<file path="src/rtl/multi_alarm_clock_if.sv">
// Front-panel/register bundle for multi_alarm_clock: time and alarm programming,
// snooze/dismiss requests in, time of day and ringing status out.
interface multi_alarm_clock_if #(
    parameter int NUM_ALARMS = 4,
    parameter int IW         = (NUM_ALARMS > 1) ? $clog2(NUM_ALARMS) : 1
);
    logic                  sec_tick;
    logic                  set_time;
    logic [4:0]            time_hours;
    logic [5:0]            time_minutes;
    logic                  alarm_wr;
    logic [IW-1:0]         alarm_idx;
    logic [4:0]            alarm_hours;
    logic [5:0]            alarm_minutes;
    logic                  alarm_enable;
    logic                  snooze;
    logic                  dismiss;
    logic [4:0]            cur_hours;
    logic [5:0]            cur_minutes;
    logic [5:0]            cur_seconds;
    logic                  alarm_ringing;
    logic [IW-1:0]         ringing_idx;
    logic [NUM_ALARMS-1:0] armed;

    modport master (
        output sec_tick, set_time, time_hours, time_minutes,
        output alarm_wr, alarm_idx, alarm_hours, alarm_minutes, alarm_enable,
        output snooze, dismiss,
        input  cur_hours, cur_minutes, cur_seconds, alarm_ringing, ringing_idx, armed
    );

    modport slave (
        input  sec_tick, set_time, time_hours, time_minutes,
        input  alarm_wr, alarm_idx, alarm_hours, alarm_minutes, alarm_enable,
        input  snooze, dismiss,
        output cur_hours, cur_minutes, cur_seconds, alarm_ringing, ringing_idx, armed
    );
endinterface

</file>
<file path="src/rtl/multi_alarm_clock.sv">
// 24-hour clock with NUM_ALARMS programmable alarms, one ringing output, snooze and dismiss.
// Define ALARM_AUTOSTOP_EN to build the ring timer that silences an unattended alarm after RING_MINUTES.
module multi_alarm_clock #(
    parameter int  NUM_ALARMS     = 4,
    parameter int  SNOOZE_MINUTES = 5,
    parameter int  RING_MINUTES   = 3,
    localparam int IW             = (NUM_ALARMS > 1) ? $clog2(NUM_ALARMS) : 1
) (
    input logic             clock,
    input logic             reset,
    multi_alarm_clock_if.slave bus
);
    typedef enum logic [1:0] {IDLE, RINGING, SNOOZED} state_t;

    localparam logic [IW:0] SLOT_COUNT  = (IW + 1)'(NUM_ALARMS);
    localparam logic [5:0]  SNOOZE_LOAD = 6'(SNOOZE_MINUTES);

    if (NUM_ALARMS < 1 || NUM_ALARMS > 16 || SNOOZE_MINUTES < 1 || SNOOZE_MINUTES > 59 ||
        RING_MINUTES < 1 || RING_MINUTES > 59) begin : g_param_check
        $error("multi_alarm_clock: parameter out of range");
    end

    state_t                state;
    logic [4:0]            hours;
    logic [5:0]            minutes;
    logic [5:0]            seconds;
    logic [4:0]            alarm_h [NUM_ALARMS];
    logic [5:0]            alarm_m [NUM_ALARMS];
    logic [NUM_ALARMS-1:0] alarm_en;
    logic [IW-1:0]         ring_idx;
    logic                  ringing;
    logic [5:0]            snooze_cnt;
`ifdef ALARM_AUTOSTOP_EN
    localparam logic [5:0] RING_LOAD = 6'(RING_MINUTES);
    logic [5:0]            ring_cnt;
`endif

    logic                  set_ok;
    logic                  wr_ok;
    logic                  tick;
    logic                  minute_roll;
    logic [5:0]            next_minutes;
    logic [4:0]            next_hours;
    logic                  disable_hit;
    logic                  match_any;
    logic [IW-1:0]         match_idx;

    // A rejected set_time behaves as if absent, so only a valid load swallows the tick.
    assign set_ok       = bus.set_time && (bus.time_hours <= 5'd23) && (bus.time_minutes <= 6'd59);
    assign wr_ok        = bus.alarm_wr && ({1'b0, bus.alarm_idx} < SLOT_COUNT) &&
                          (bus.alarm_hours <= 5'd23) && (bus.alarm_minutes <= 6'd59);
    assign tick         = bus.sec_tick && !set_ok;
    assign minute_roll  = tick && (seconds == 6'd59);
    assign next_minutes = (minutes == 6'd59) ? 6'd0 : minutes + 6'd1;
    assign next_hours   = (minutes != 6'd59) ? hours : ((hours == 5'd23) ? 5'd0 : hours + 5'd1);
    assign disable_hit  = wr_ok && !bus.alarm_enable && (bus.alarm_idx == ring_idx);

    always_ff @(posedge clock or posedge reset) begin
        if (reset) begin
            hours   <= '0;
            minutes <= '0;
            seconds <= '0;
        end else if (set_ok) begin
            hours   <= bus.time_hours;
            minutes <= bus.time_minutes;
            seconds <= '0;
        end else if (tick) begin
            if (seconds == 6'd59) begin
                seconds <= '0;
                minutes <= next_minutes;
                hours   <= next_hours;
            end else begin
                seconds <= seconds + 6'd1;
            end
        end
    end

    always_ff @(posedge clock or posedge reset) begin
        if (reset) begin
            for (int i = 0; i < NUM_ALARMS; i++) begin
                alarm_h[i] <= '0;
                alarm_m[i] <= '0;
            end
            alarm_en <= '0;
        end else if (wr_ok) begin
            alarm_h[bus.alarm_idx]  <= bus.alarm_hours;
            alarm_m[bus.alarm_idx]  <= bus.alarm_minutes;
            alarm_en[bus.alarm_idx] <= bus.alarm_enable;
        end
    end

    // Descending scan so the lowest matching slot wins.
    always_comb begin
        match_any = 1'b0;
        match_idx = '0;
        for (int i = NUM_ALARMS - 1; i >= 0; i--) begin
            if (alarm_en[i] && (alarm_h[i] == next_hours) && (alarm_m[i] == next_minutes)) begin
                match_any = 1'b1;
                match_idx = IW'(i);
            end
        end
    end

    always_ff @(posedge clock or posedge reset) begin
        if (reset) begin
            state      <= IDLE;
            ring_idx   <= '0;
            ringing    <= 1'b0;
            snooze_cnt <= '0;
`ifdef ALARM_AUTOSTOP_EN
            ring_cnt   <= '0;
`endif
        end else begin
            case (state)
                IDLE: begin
                    if (minute_roll && match_any) begin
                        state    <= RINGING;
                        ring_idx <= match_idx;
                        ringing  <= 1'b1;
`ifdef ALARM_AUTOSTOP_EN
                        ring_cnt <= RING_LOAD;
`endif
                    end
                end
                RINGING: begin
                    if (bus.dismiss || disable_hit) begin
                        state   <= IDLE;
                        ringing <= 1'b0;
                    end else if (bus.snooze) begin
                        state      <= SNOOZED;
                        ringing    <= 1'b0;
                        snooze_cnt <= SNOOZE_LOAD;
                    end
`ifdef ALARM_AUTOSTOP_EN
                    else if (minute_roll) begin
                        if (ring_cnt <= 6'd1) begin
                            state   <= IDLE;
                            ringing <= 1'b0;
                        end else begin
                            ring_cnt <= ring_cnt - 6'd1;
                        end
                    end
`endif
                end
                SNOOZED: begin
                    if (bus.dismiss || disable_hit) begin
                        state <= IDLE;
                    end else if (minute_roll) begin
                        if (snooze_cnt <= 6'd1) begin
                            state   <= RINGING;
                            ringing <= 1'b1;
`ifdef ALARM_AUTOSTOP_EN
                            ring_cnt <= RING_LOAD;
`endif
                        end else begin
                            snooze_cnt <= snooze_cnt - 6'd1;
                        end
                    end
                end
                default: begin
                    state   <= IDLE;
                    ringing <= 1'b0;
                end
            endcase
        end
    end

    assign bus.cur_hours     = hours;
    assign bus.cur_minutes   = minutes;
    assign bus.cur_seconds   = seconds;
    assign bus.alarm_ringing = ringing;
    assign bus.ringing_idx   = ring_idx;
    assign bus.armed         = alarm_en;
endmodule

</file>
<file path="src/flat_wrapper.sv">
// flat-port wrapper written by rule: the top's interface ports become plain ports
module multi_alarm_clock_flat 
#(
    parameter int  NUM_ALARMS     = 4,
    parameter int  SNOOZE_MINUTES = 5,
    parameter int  RING_MINUTES   = 3,
    localparam int IW             = (NUM_ALARMS > 1) ? $clog2(NUM_ALARMS) : 1
)
  (clock, reset, bus_sec_tick, bus_set_time, bus_time_hours, bus_time_minutes, bus_alarm_wr, bus_alarm_idx, bus_alarm_hours, bus_alarm_minutes, bus_alarm_enable, bus_snooze, bus_dismiss, bus_cur_hours, bus_cur_minutes, bus_cur_seconds, bus_alarm_ringing, bus_ringing_idx, bus_armed);
  multi_alarm_clock_if #(.NUM_ALARMS(NUM_ALARMS)) bus_i ();
  input logic clock;
  input logic reset;
  input wire logic [$bits(bus_i.sec_tick)-1:0] bus_sec_tick;
  input wire logic [$bits(bus_i.set_time)-1:0] bus_set_time;
  input wire logic [$bits(bus_i.time_hours)-1:0] bus_time_hours;
  input wire logic [$bits(bus_i.time_minutes)-1:0] bus_time_minutes;
  input wire logic [$bits(bus_i.alarm_wr)-1:0] bus_alarm_wr;
  input wire logic [$bits(bus_i.alarm_idx)-1:0] bus_alarm_idx;
  input wire logic [$bits(bus_i.alarm_hours)-1:0] bus_alarm_hours;
  input wire logic [$bits(bus_i.alarm_minutes)-1:0] bus_alarm_minutes;
  input wire logic [$bits(bus_i.alarm_enable)-1:0] bus_alarm_enable;
  input wire logic [$bits(bus_i.snooze)-1:0] bus_snooze;
  input wire logic [$bits(bus_i.dismiss)-1:0] bus_dismiss;
  output wire logic [$bits(bus_i.cur_hours)-1:0] bus_cur_hours;
  output wire logic [$bits(bus_i.cur_minutes)-1:0] bus_cur_minutes;
  output wire logic [$bits(bus_i.cur_seconds)-1:0] bus_cur_seconds;
  output wire logic [$bits(bus_i.alarm_ringing)-1:0] bus_alarm_ringing;
  output wire logic [$bits(bus_i.ringing_idx)-1:0] bus_ringing_idx;
  output wire logic [$bits(bus_i.armed)-1:0] bus_armed;
  assign bus_i.sec_tick = bus_sec_tick;
  assign bus_i.set_time = bus_set_time;
  assign bus_i.time_hours = bus_time_hours;
  assign bus_i.time_minutes = bus_time_minutes;
  assign bus_i.alarm_wr = bus_alarm_wr;
  assign bus_i.alarm_idx = bus_alarm_idx;
  assign bus_i.alarm_hours = bus_alarm_hours;
  assign bus_i.alarm_minutes = bus_alarm_minutes;
  assign bus_i.alarm_enable = bus_alarm_enable;
  assign bus_i.snooze = bus_snooze;
  assign bus_i.dismiss = bus_dismiss;
  assign bus_cur_hours = bus_i.cur_hours;
  assign bus_cur_minutes = bus_i.cur_minutes;
  assign bus_cur_seconds = bus_i.cur_seconds;
  assign bus_alarm_ringing = bus_i.alarm_ringing;
  assign bus_ringing_idx = bus_i.ringing_idx;
  assign bus_armed = bus_i.armed;
  multi_alarm_clock #(.NUM_ALARMS(NUM_ALARMS), .SNOOZE_MINUTES(SNOOZE_MINUTES), .RING_MINUTES(RING_MINUTES)) u_core (.clock(clock), .reset(reset), .bus(bus_i));
endmodule
</file>
<file path="config.mk">
export PLATFORM = ihp-sg13g2
export DESIGN_NAME = multi_alarm_clock_flat
export DESIGN_NICKNAME = d
export VERILOG_FILES = /design/src/rtl/multi_alarm_clock_if.sv /design/src/rtl/multi_alarm_clock.sv /design/src/flat_wrapper.sv
export SDC_FILE = /design/constraint.sdc
export NUM_CORES = 1
export LEC_CHECK = 0
export BUFFER_PORTS_ARGS = -buffer_cell sg13g2_buf_2
export CAP_MARGIN = 10
export CORE_MARGIN = 22
export CORE_UTILIZATION = 64
export CTS_CLUSTER_DIAMETER = 30
export DETAILED_ROUTE_END_ITERATION = 8
export HOLD_SLACK_MARGIN = 0.03
export PLACE_DENSITY = 0.88
export SYNTH_ARGS = -nofsm -noshare
export SYNTH_HDL_FRONTEND = slang
export SYNTH_SLANG_ARGS = --single-unit
</file>
<file path="constraint.sdc">
create_clock -name clock -period 4.85 [get_ports clock]
set_input_delay 0.2425 -clock clock [delete_from_list [all_inputs] [get_ports clock]]
set_output_delay 0.2425 -clock clock [all_outputs]
set_load 0.1 [all_outputs]
</file>
[After elaboration in Yosys (flattened, before gate mapping)]
Index checks and enable logic that the tools add are counted.
W data, S select, Z words.
Storage, ports and cells
  bits in registers: 76
  output and inout port bits: 24
  word-level logic and storage cells: 135
  bits of input ports: 32
Cells by class
  order comparisons: 9
  add/sub/neg operators: 4
  reduce and logical (&&, ||, !) cells: 31
  equal/unequal tests: 25
  bitwise logic cells: 1
  multiplexer cells: 49
Operator list (count)
  $mux W6: 13
  $mux W5: 6
  $bwmux W24: 1
  $eq A6 B6 Y1: 4
  $bwmux W20: 1
  $eq A5 B5 Y1: 4
  $mux W2: 10
  $logic_and A1 B1 Y1: 19
  $add A6 B1 Y6 const B: 2
  $demux W6 S2: 1
  $eq A6 B6 Y1 const B: 2
  $le A6 B6 Y1 const B: 2
  $pmux W6 S2: 1
  $mux W1: 11
  $demux W5 S2: 1
  $le A5 B5 Y1 const B: 2
  $ne A2 B2 Y1 const B: 4
  $le A6 B1 Y1 const B: 1
  $ne A2 B1 Y1 const B: 3
  $ne A3 B1 Y1 const B: 2
  $ne A6 B6 Y1 const B: 1
  $pmux W2 S3: 1
  $reduce_and A6 Y1: 1
  $reduce_bool A2 Y1: 3
  21 further kinds: 23

[Logic depth before layout (Yosys ltp)]
Gate-level depths: netlist of run 1.
  depth after elaboration: 13
  gate-level depth with buffers: 12

[Worst setup path before layout of run 1]
Ideal clock, no wire load.
  path kind: register to register
  from: register u_core.minutes[3], in the netlist u_core.bus.cur_minutes[3]
  to: register u_core.ring_idx[0], in the netlist u_core.bus.ringing_idx[0]
  library setup time: 125 ps
  stages on the path, launching flop included: 13
  required time: 4725 ps
  path slack: 2718 ps
  arrival: 2008 ps
  path through: dfrbpq_1 -> buf_8 -> nand3_1 -> buf_4 -> or4_1 -> buf_4 -> mux2_1 -> nor3_2 -> or4_1 -> or4_2 -> nor2b_1 -> o21ai_1 -> nor2b_1
On the way
  longest elaborated chain between the ends: 11
Ends and longest elaborated chain
  start: declaration: RTL line multi_alarm_clock.sv:25  | logic [5:0] minutes;
  start signal: assignment: RTL line multi_alarm_clock.sv:65  | minutes <= bus.time_minutes;
  start signal: assignment: RTL line multi_alarm_clock.sv:70  | minutes <= next_minutes;
  parallel branches: the longest is 11 deep, another holds $add A6 B1 Y6
  end signal: assignment: RTL line multi_alarm_clock.sv:118  | ring_idx <= match_idx;
  end: declaration: RTL line multi_alarm_clock.sv:30  | logic [IW-1:0] ring_idx;
Several ways; the timed one is not identified.
A chain may end at the register's enable or synchronous reset.

[Worst setup path after layout of run 1]
  from: register u_core.minutes[5], in the netlist u_core.bus.cur_minutes[5]
  to: register u_core.ring_idx[0], in the netlist u_core.bus.ringing_idx[0]
The elaborated chain is that of the path after synthesis.

==> summary.txt, run 1 <==
CTS
  • CTS root buf: buf_4
  • Clk buf depth: 2
  • CTS tree: built
  • Clk slew on worst S/H paths: 0.04 ns
  • Total CTS buffers: 17
  • Worst-Skew Late Latency: 0.34 ns
  • Hold Buf Count CTS: 0
  • Post-CTS setup buffers: 0
  • H-tree levels: 4
  • CTS Sinks: 76
  • Post-CTS sizing: 0

Placed design
  • Final RePlAce weighted congestion: 0.526
  • DP Worst Slack: 2.96 ns
  • Port Buf Inserts: 55
  • Area after DPL: 0.00888 mm²
  • DP HPWL: 13400 µm

GRT
  • GRT Total Usage: 9.21%
  • First-pass GRT wire length: 26700 µm
  • Largest net degree at the start of global routing: 17
  • Vias in the first global route: 3892
  • Overflow after GRT: 0
  • Initial antenna violation count: 0

Worst setup path
  • Crit path kind: reg2reg
  • CP endpoint kind: flip-flop
  • CP Max Fanout: 8
  • Top cell by count, worst path: nor2b_1
  • Critical Path RT: 5.07 ns
  • Crit-path slowest cell: or4_2
  • Register-to-Register Path Depth: 10
  • R2R Path End: u_core.bus.ringing_idx[0]
  • Reg-to-Reg Start: u_core.bus.cur_minutes[5]
  • CP Cell Sequence: nand3_1, buf_1, nor2b_1, nor3_1, o21ai_1, or4_1, or4_2, nor2b_1, o21ai_1, nor2b_1
  • Worst Setup Start Kind: flip-flop
  • Max incr delay on CP: 0.27 ns
  • R2R setup slack: 2.91 ns
  • Crit path DAT: 2.16 ns

Power and ir drop
  • Logic pwr share: 21.4%
  • Sequential power share: 56.2%
  • Clock network power share: 22.4%
  • Power density over the cells: 201 mW/mm²
  • Static Leak: 0.287 µW
  • Sw frac: 25.5%
  • Max VDD drop: 3.51 mV
  • Internal power: 1390 µW
  • Switching power: 476 µW

Timing
  • Max-fanout violation count: 1
  • Fmax: 516 MHz
  • Final setup vio count: 0
  • Final WS setup: 2.91 ns
  • Clock Skew: 0.00519 ns
  • Final period util: 40.0%
  • Min cycle time layout: 1.94 ns
  • RSZ-0062 raised after global routing: false
  • Slew HR: 84.9%
  • Fin Setup TNS: 0 ns
  • Final hold vios: 0
  • Worst slew pin tran: 0.378 ns
  • Final slew viol count: 0

Synth
  • Synth Warn #: 1
  • Post-synthesis sequential area ratio: 44.0%
  • Share of the synthesized area in the top cell type: 44.0%
  • Average size of a mapped cell: 16.5 µm²
  • FF+latch count, synth: 76
  • Combinational family with the most area after synthesis: simple AND/OR/NAND/NOR gates
  • Mux contribution to synthesized area: 12.5%
  • Gate Count Post-Synth: 512
  • Cell area after synthesis: 0.00847 mm²
  • Syn_nets: 544
  • Simple-gate portion of the synthesized area: 21.0%
  • Post-synthesis compound-gate area fraction: 10.5%
  • Distinct cells, synth: 34
  • Area leader, netlist: dfrbpq_1
  • Top post-synthesis cells by area: dfrbpq_1 44%, mux2_1 12%, o21ai_1 5.8%
  • Xor/xnor share of the synthesized area: 6.52%

Layout
  • Design area: 0.00929 mm²
  • Syn-to-layout area delta: 9.77%
  • Antenna cell count: 0
  • Share of layout cells above drive strength 1: 13.4%
  • # nets final: 621
  • Fillers: 610

Drt
  • DR DRC count: 0
  • Routed Antenna Nets: 0
  • Via count: 4029
  • 1st-pass router iterations: 4
  • Initial drt markers: 265
  • Average wire per standard cell: 29.0 µm
  • Final WL: 17100 µm
  • Vias per cell: 6.82

Floorplan
  • Die W: 159 µm
  • # IOs: 56
  • Initial core utilization: 65.1%
  • Row Count: 30
  • Tapcell count: 0
  • Die H: 159 µm
  • Core area: 0.0130 mm²
  • Die area: 0.0253 mm²

Hold path
  • Worst Hold Endpoint: u_core.bus.cur_hours[0]
  • WHS Path Cells: 3
  • Worst Hold Class: in2reg
  • Beginning of the worst hold path: bus_time_hours[0]

Flow run
  • MaxCap Viol Count: 0

Status
  • Status: finished with violations
  • Failing checks: max-fanout violations
synthesized netlist by cell type:
library cell / count
xor2_1: 20
xnor2_1: 18
or4_2: 1
buf_4: 3
mux2_1: 56
and3_1: 4
nand2_1: 43
nor4_1: 4
inv_1: 18
dfrbpq_1: 76
nand3_1: 17
or4_1: 6
or3_1: 3
nor2b_2: 1
nor4_2: 2
nor2_2: 1
and2_1: 9
nand2b_1: 17
a221oi_1: 1
nor3_1: 18
o21ai_1: 54
nor2_1: 27
or2_1: 6
buf_8: 5
buf_2: 2
buf_1: 27
nor3_2: 2
mux4_1: 1
a22oi_1: 12
nand4_1: 8
nand3b_1: 8
a21oi_1: 25
nor2b_1: 15
a21o_1: 2
cell families (layout without fill, tap and decap cells):
family,count (synthesis),count (layout)
compound gates,94,94
xor+xnor,38,38
buf+inv,55,134
flops,76,76
mux,57,57
simple gates,192,192
cell type report:
type / count / area [µm²] / share of cell area [%]
clock buffers: 17 / 392 / 4.22
clock inverters: 4 / 21.8 / 0.234
inverters: 18 / 98.0 / 1.05
multi-input cells: 381 / 4270 / 45.9
flip-flops and latches: 76 / 3720 / 40.1
repair buffers: 95 / 789 / 8.49
per-layer routing:
metal   vias to the layer above  GRT usage, %  wire length [µm]
Metal1                     1991             -                 -
Metal2                     1859          24.7              9100
Metal3                      177          13.1              7020
Metal4                        2         0.535               987
Metal5                        -             0                 5
registers in the layout, indices dropped and copies added, names as in the netlist:
signal / cells
u_core.alarm_m: 24
u_core.bus.cur_hours: 5
u_core.state: 2
u_core.snooze_cnt: 6
u_core.bus.cur_seconds: 6
u_core.alarm_h: 20
u_core.bus.armed: 4
u_core.bus.alarm_ringing: 1
u_core.bus.cur_minutes: 6
u_core.bus.ringing_idx: 2
worst max-delay path, delay by kind of cell, from the launching register on:
kind / cells / cell delay, ns
and+or+nand+nor: 7 / 1.17
DFF: 1 / 0.26
buffers and inverters: 1 / 0.20
AOI/OAI and AO/OA: 2 / 0.19
layout by cell type (no fill, tap or decap), drive strengths merged, types with 18 or more instances in the layout:
cell type and instances:
buf 112, dfrbpq 76, mux2 56, o21ai 54, nand2 43, nor2 28, a21oi 25, inv 22
xor2 20, nor3 20, xnor2 18
worst max-delay path by stage:
stage,startpoint,to,cells after the start
finish,u_core.bus.cur_minutes[5],u_core.bus.ringing_idx[0],10
global placement,u_core.bus.cur_minutes[2],u_core.bus.ringing_idx[0],11
global route,u_core.bus.cur_minutes[5],u_core.bus.alarm_ringing,10
detailed placement,u_core.bus.cur_minutes[5],u_core.bus.ringing_idx[0],9
floorplan,u_core.bus.cur_minutes[3],u_core.bus.ringing_idx[0],12
CTS,u_core.bus.cur_minutes[5],u_core.bus.ringing_idx[0],9
power groups by stage:
stage	logic (µW)	clock network, µW	registers [µW]
2_1_floorplan	252	0	1100
3_3_place_gp	382	0	1050
3_5_place_dp	394	0	1050
4_1_cts	396	422	1050
5_1_grt	426	447	1060
6_report	399	417	1050
through the flow:
step           power [µW]  utilization [%]  instances  hold WS (ns)
2_1_floorplan        1350                -        512         0.254
3_3_place_gp         1430             68.3        570         0.265
3_5_place_dp         1450             68.3        570         0.289
4_1_cts              1860             71.4        591        0.0613
5_1_grt              1930             71.4        591        0.0481
6_report             1860             71.4        591        0.0694
Note: power is estimated with default switching activity, not from simulation.
==> run 2: changes to the inputs <==
Settings changed: CORE_UTILIZATION 64 to 54, PLACE_DENSITY 0.88 to 0.79.
Clock period 4.85 ns to 1.7 ns, I/O delays scaled along.
==> run 2 against run 1 <==
Effect of this change: the run ends with max-fanout violations, negative setup slack unresolved; sequential share of layout area decreased by 3.5 points; non-clock buffer count increased by 67; first-iteration DRC count decreased by 26%; utilization decreased by 3.9 points; sequential power increased to 2.8 times the previous value; die area increased by 13%; sequential cell count unchanged; critical endpoint unchanged.
==> summary.txt, run 2 (synthesis gave the netlist of run 1 again) <==
Drt
  • Routed Antenna Nets: 0
  • Via count: 4337
  • Average wire per standard cell: 28.3 µm
  • DR DRC count: 0
  • Metal4 routed WL: 1130 µm
  • Top Metal Used: Metal5
  • Vias per cell: 6.59
  • Initial drt markers: 197
  • 1st-pass router iterations: 4
  • Metal3 wire length: 7320 µm
  • Final WL: 18600 µm
  • Metal2 wire length: 10100 µm

Worst setup path
  • Crit path kind: reg2reg
  • CP Max Fanout: 3
  • CP endpoint kind: flip-flop
  • Worst Setup Start Kind: flip-flop
  • Critical Path RT: 1.92 ns
  • Crit path DAT: 1.93 ns

CTS
  • CTS Sinks: 76
  • Clk slew on worst S/H paths: 0.03 ns
  • Worst-Skew Late Latency: 0.34 ns
  • CTS tree: built
  • H-tree levels: 4
  • CTS root buf: buf_4
  • Clk buf depth: 2
  • Total CTS buffers: 17

Placed design
  • DP Worst Slack: -0.140 ns
  • Port Buf Inserts: 55
  • DP HPWL: 13800 µm
  • Final RePlAce weighted congestion: 0.483

Floorplan
  • # IOs: 56
  • Core area: 0.0151 mm²
  • Die H: 169 µm
  • Die W: 169 µm
  • Die area: 0.0286 mm²
  • Initial core utilization: 56.1%
  • Row Count: 32
  • Tapcell count: 0

GRT
  • First-pass GRT wire length: 28600 µm
  • Overflow after GRT: 0
  • Initial antenna violation count: 0
  • Largest net degree at the start of global routing: 17
  • Vias in the first global route: 4128
  • GRT Total Usage: 8.90%

Layout
  • Share of layout cells above drive strength 1: 16.9%
  • Syn-to-layout area delta: 20.4%
  • Biggest register: u_core.alarm_m
  • FF+latch area: 0.00373 mm²
  • Max reg flops: 24
  • Multi-input gate area: 0.00429 mm²
  • Most frequent cells in the layout: 74 x dfrbpq_1, 72 x buf_2, 55 x mux2_1, 54 x o21ai_1, 53 x buf_1
  • Most common cell after layout, fill and taps aside: dfrbpq_1
  • # nets final: 688
  • Fillers: 703
  • Antenna cell count: 0
  • Largest regs: u_core.alarm_m x24, u_core.alarm_h x20

Power and ir drop
  • Tot Pwr: 5440 µW
  • Static Leak: 0.382 µW
  • Max VDD drop: 6.55 mV
  • Power density over the cells: 533 mW/mm²

Timing
  • RSZ-0062 raised after global routing: true
  • Fmax: 583 MHz
  • Worst slew pin tran: 0.588 ns
  • Max-fanout violation count: 1
  • Final hold vios: 0
  • Final WS setup: -0.0155 ns
  • Final slew viol count: 0
  • Min cycle time layout: 1.72 ns
  • Final period util: 101%
  • Slew HR: 76.6%
  • Final setup vio count: 1
  • Clock Skew: 0.00494 ns

Flow run
  • MaxCap Viol Count: 0

Status
  • Failing checks: max-fanout violations, negative setup slack
  • Status: finished with violations

Hold path
  • Worst Hold Class: in2reg
run 2: cell type report:
type	count	share of cell area [%]
multi-input combinational	381	42.1
timing repair buffer	162	16.3
sequential	76	36.6
clock inverter	4	0.214
clock buffer	17	3.84
inverter	18	0.961
run 2: what timing repair did:
action,4_1_cts,5_1_grt
resized for setup,7,15
pin swaps,3,9
hold buffers,28,0
endpoints found under the setup margin,4,9
endpoints found under the hold margin,63,0
setup buffers,2,8
run 2: power breakdown:
part | internal, µW | switching, µW | total, µW
clock | 716 | 486 | 1200
sequential | 2780 | 189 | 2970
combinational | 545 | 719 | 1260
run 2: worst max-delay path, stage by stage (launching register included):
cell and delay (ns):
dfrbpq_2 0.19, nand3b_1 0.15, or4_1 0.27, mux2_2 0.18
nor3_2 0.05, or4_1 0.22, or4_2 0.22, nor2b_1 0.09
o21ai_1 0.10, nor2b_1 0.11
run 2: path summary, 6_finish.rpt:
path	start	end	slack [ns]	cells past startpoint
min reg2reg	u_core.snooze_cnt[5]	u_core.snooze_cnt[5]	0.28	1
max	u_core.bus.cur_minutes[0]	u_core.bus.ringing_idx[0]	-0.02	9
max reg2reg	u_core.bus.cur_minutes[0]	u_core.bus.ringing_idx[0]	-0.02	9
min in group asynchronous	reset	u_core.alarm_m[18]	0.16	2
max in group asynchronous	reset	u_core.alarm_m[2]	1.14	4
min	bus_set_time	u_core.bus.cur_hours[4]	0.09	5
run 2: routing by layer:
layer	global-route usage [%]	up-vias
Metal5	0	-
Metal4	0.443	7
Metal3	12.3	172
Metal2	24.3	2030
Metal1	-	2128
run 2: per-stage QoR:
| step | hold WS [ns] | instance area (µm²) | util (%) | std cells | setup TNS [ns] |
|---|---|---|---|---|---|
| after floorplan | 0.181 | 8480 | - | 512 | -1.50 |
| after global placement | 0.252 | 9160 | 60.7 | 599 | -0.113 |
| after detailed placement | 0.252 | 9160 | 60.7 | 599 | -0.435 |
| after CTS | 0.0437 | 10100 | 66.7 | 650 | -0.000824 |
| after global routing | 0.0614 | 10200 | 67.5 | 658 | -0.230 |
| final | 0.0909 | 10200 | 67.5 | 658 | -0.0155 |
==> run 3: changes to the inputs <==
Settings changed: SKIP_LAST_GASP set to 1.
==> run 3 against run 2 <==
Effect of this change: the run ends with max-fanout violations unresolved; critical path depth increased by 2; global-route usage decreased by 0.059 points; count of clock-buffer cells in the layout unchanged; clock skew about the same; power increased by 0.11%; sequential cell count unchanged; first-iteration DRC count increased by 22%; utilization increased by 0.060 points; non-clock buffer count unchanged; maximum frequency increased by 1.4%; clock power about the same; sequential power about the same; largest cell class unchanged; largest power group unchanged.
==> summary.txt, run 3 (synthesis gave the netlist of run 1 again) <==
Status
  • Status: finished with violations
  • Failing checks: max-fanout violations

Timing
  • Fmax: 591 MHz
  • RSZ-0062 raised after global routing: true
  • Worst slew pin tran: 0.592 ns
  • Min cycle time layout: 1.69 ns
  • Slew HR: 76.4%
  • Max-fanout violation count: 1
  • Final slew viol count: 0
  • Final setup vio count: 0
  • WHS: 0.0881 ns
  • Fin Setup TNS: 0 ns
  • Final period util: 99.6%
  • Clock Skew: 0.00492 ns
  • Final hold vios: 0

Worst setup path
  • R2R setup slack: 0.008 ns
  • Register-to-Register Path Depth: 11
  • R2R Path End: u_core.bus.alarm_ringing
  • Reg-to-Reg Start: u_core.bus.cur_minutes[0]
  • Crit path DAT: 1.92 ns
  • Worst Setup Start Kind: flip-flop
  • CP Max Fanout: 7
  • Crit path kind: reg2reg
  • Critical Path RT: 1.92 ns
  • CP endpoint kind: flip-flop

Floorplan
  • Core area: 0.0151 mm²
  • Initial core utilization: 56.1%
  • # IOs: 56
  • Die area: 0.0286 mm²
  • Tapcell count: 0
  • Row Count: 32
  • Die W: 169 µm
  • Die H: 169 µm

GRT
  • First-pass GRT wire length: 28400 µm
  • Vias in the first global route: 4098
  • Metal3 Usage GRT: 12.3%
  • Largest net degree at the start of global routing: 17
  • Grt peak-use layer: Metal2
  • Initial antenna violation count: 0
  • Overflow after GRT: 0
  • Metal4 Usage GRT: 0.269%
  • Global-route Metal2 utilization: 24.3%
  • GRT Total Usage: 8.84%

Layout
  • Max reg flops: 24
  • Share of layout cells above drive strength 1: 16.7%
  • # nets final: 688
  • Syn-to-layout area delta: 20.5%
  • Antenna cell count: 0
  • Fillers: 695
  • Most frequent cells in the layout: 74 x dfrbpq_1, 69 x buf_2, 55 x mux2_1, 54 x o21ai_1, 54 x buf_1
  • Design area: 0.0102 mm²
  • Largest regs: u_core.alarm_m x24, u_core.alarm_h x20
  • Most common cell after layout, fill and taps aside: dfrbpq_1
  • Biggest register: u_core.alarm_m

CTS
  • Clk buf depth: 2
  • Total CTS buffers: 17
  • Worst-Skew Late Latency: 0.34 ns
  • Clk slew on worst S/H paths: 0.03 ns
  • CTS root buf: buf_4
  • CTS tree: built
  • H-tree levels: 4
  • CTS Sinks: 76

Drt
  • 1st-pass router iterations: 5
  • Routed Antenna Nets: 0
  • Final WL: 18700 µm
  • DR DRC count: 0
  • Average wire per standard cell: 28.4 µm
  • Vias per cell: 6.58
  • Initial drt markers: 240
  • Via count: 4331

Hold path
  • Worst Hold Endpoint: u_core.bus.cur_hours[4]
  • WHS Path Cells: 5
  • Worst Hold Class: in2reg
  • Beginning of the worst hold path: bus_set_time

Power and ir drop
  • Static Leak: 0.384 µW
  • Max VDD drop: 7.41 mV
  • Power density over the cells: 534 mW/mm²

Placed design
  • DP HPWL: 13800 µm
  • Area after DPL: 0.00916 mm²
  • Port Buf Inserts: 55
  • Final RePlAce weighted congestion: 0.483

Flow run
  • MaxCap Viol Count: 0
run 3: cell types whose count changed in the layout (fill, tap and decap cells not counted):
cell | previous run | this run
buf_1 | 53 | 54
buf_2 | 72 | 69
buf_4 | 6 | 8
run 3: power breakdown:
| part | switching [µW] | total (µW) | internal [µW] |
|---|---|---|---|
| Sequential | 191 | 2970 | 2780 |
| Combinational | 718 | 1270 | 547 |
| Clock | 490 | 1210 | 716 |
| Total | 1400 | 5440 | 4040 |
run 3: layer usage:
metal | wire length [µm] | up-vias
Metal5 | 36 | -
Metal4 | 1070 | 3
Metal3 | 7330 | 175
Metal2 | 10200 | 2030
Metal1 | - | 2123
run 3: area by class of cell:
cell class / count / area [µm²] / area share [%]
clock buffers: 17 / 392 / 3.84
inverters: 18 / 98.0 / 0.960
multi-input cells: 381 / 4290 / 42.1
clock inverters: 4 / 21.8 / 0.213
flip-flops and latches: 76 / 3730 / 36.5
repair buffers: 162 / 1670 / 16.4
run 3: critical path: stages, from the launching register on:
cell      delay (ns)
dfrbpq_1        0.20
buf_4           0.13
nand2_2         0.09
o21ai_1         0.12
o21ai_1         0.12
buf_2           0.12
xor2_1          0.11
or4_1           0.17
or4_1           0.23
nand3_1         0.09
or2_1           0.10
a21o_1          0.10
run 3: how the worst max path moves through the flow:
stage | start | endpoint | slack (ns) | cells past startpoint
6_report | u_core.bus.cur_minutes[0] | u_core.bus.alarm_ringing | 0.008 | 11
5_1_grt | u_core.bus.cur_minutes[5] | u_core.bus.alarm_ringing | -0.06 | 11
4_1_cts | u_core.bus.cur_minutes[0] | u_core.bus.ringing_idx[0] | -0.008 | 11
3_5_place_dp | u_core.bus.cur_minutes[0] | u_core.bus.ringing_idx[0] | -0.14 | 11
3_3_place_gp | u_core.bus.cur_minutes[0] | u_core.bus.ringing_idx[0] | -0.05 | 11
2_1_floorplan | u_core.bus.cur_minutes[0] | u_core.bus.ringing_idx[0] | -0.40 | 12
run 3: metrics by stage:
stage	std cells	setup slack, ns	utilization [%]	total power [µW]
floorplan	512	-0.403	-	3860
global placement	599	-0.0461	60.7	4120
detailed placement	599	-0.140	60.7	4160
CTS	650	-0.00795	66.7	5410
global route	658	-0.0576	67.6	5640
finish	658	0.00759	67.6	5440
run 3: repair_timing:
action                                  4_1_cts  5_1_grt
resized for setup                             6       17
endpoints found under the hold margin        63        0
setup buffers                                 2        8
pin swaps                                     3       12
endpoints found under the setup margin        4        9
hold buffers                                 28        0
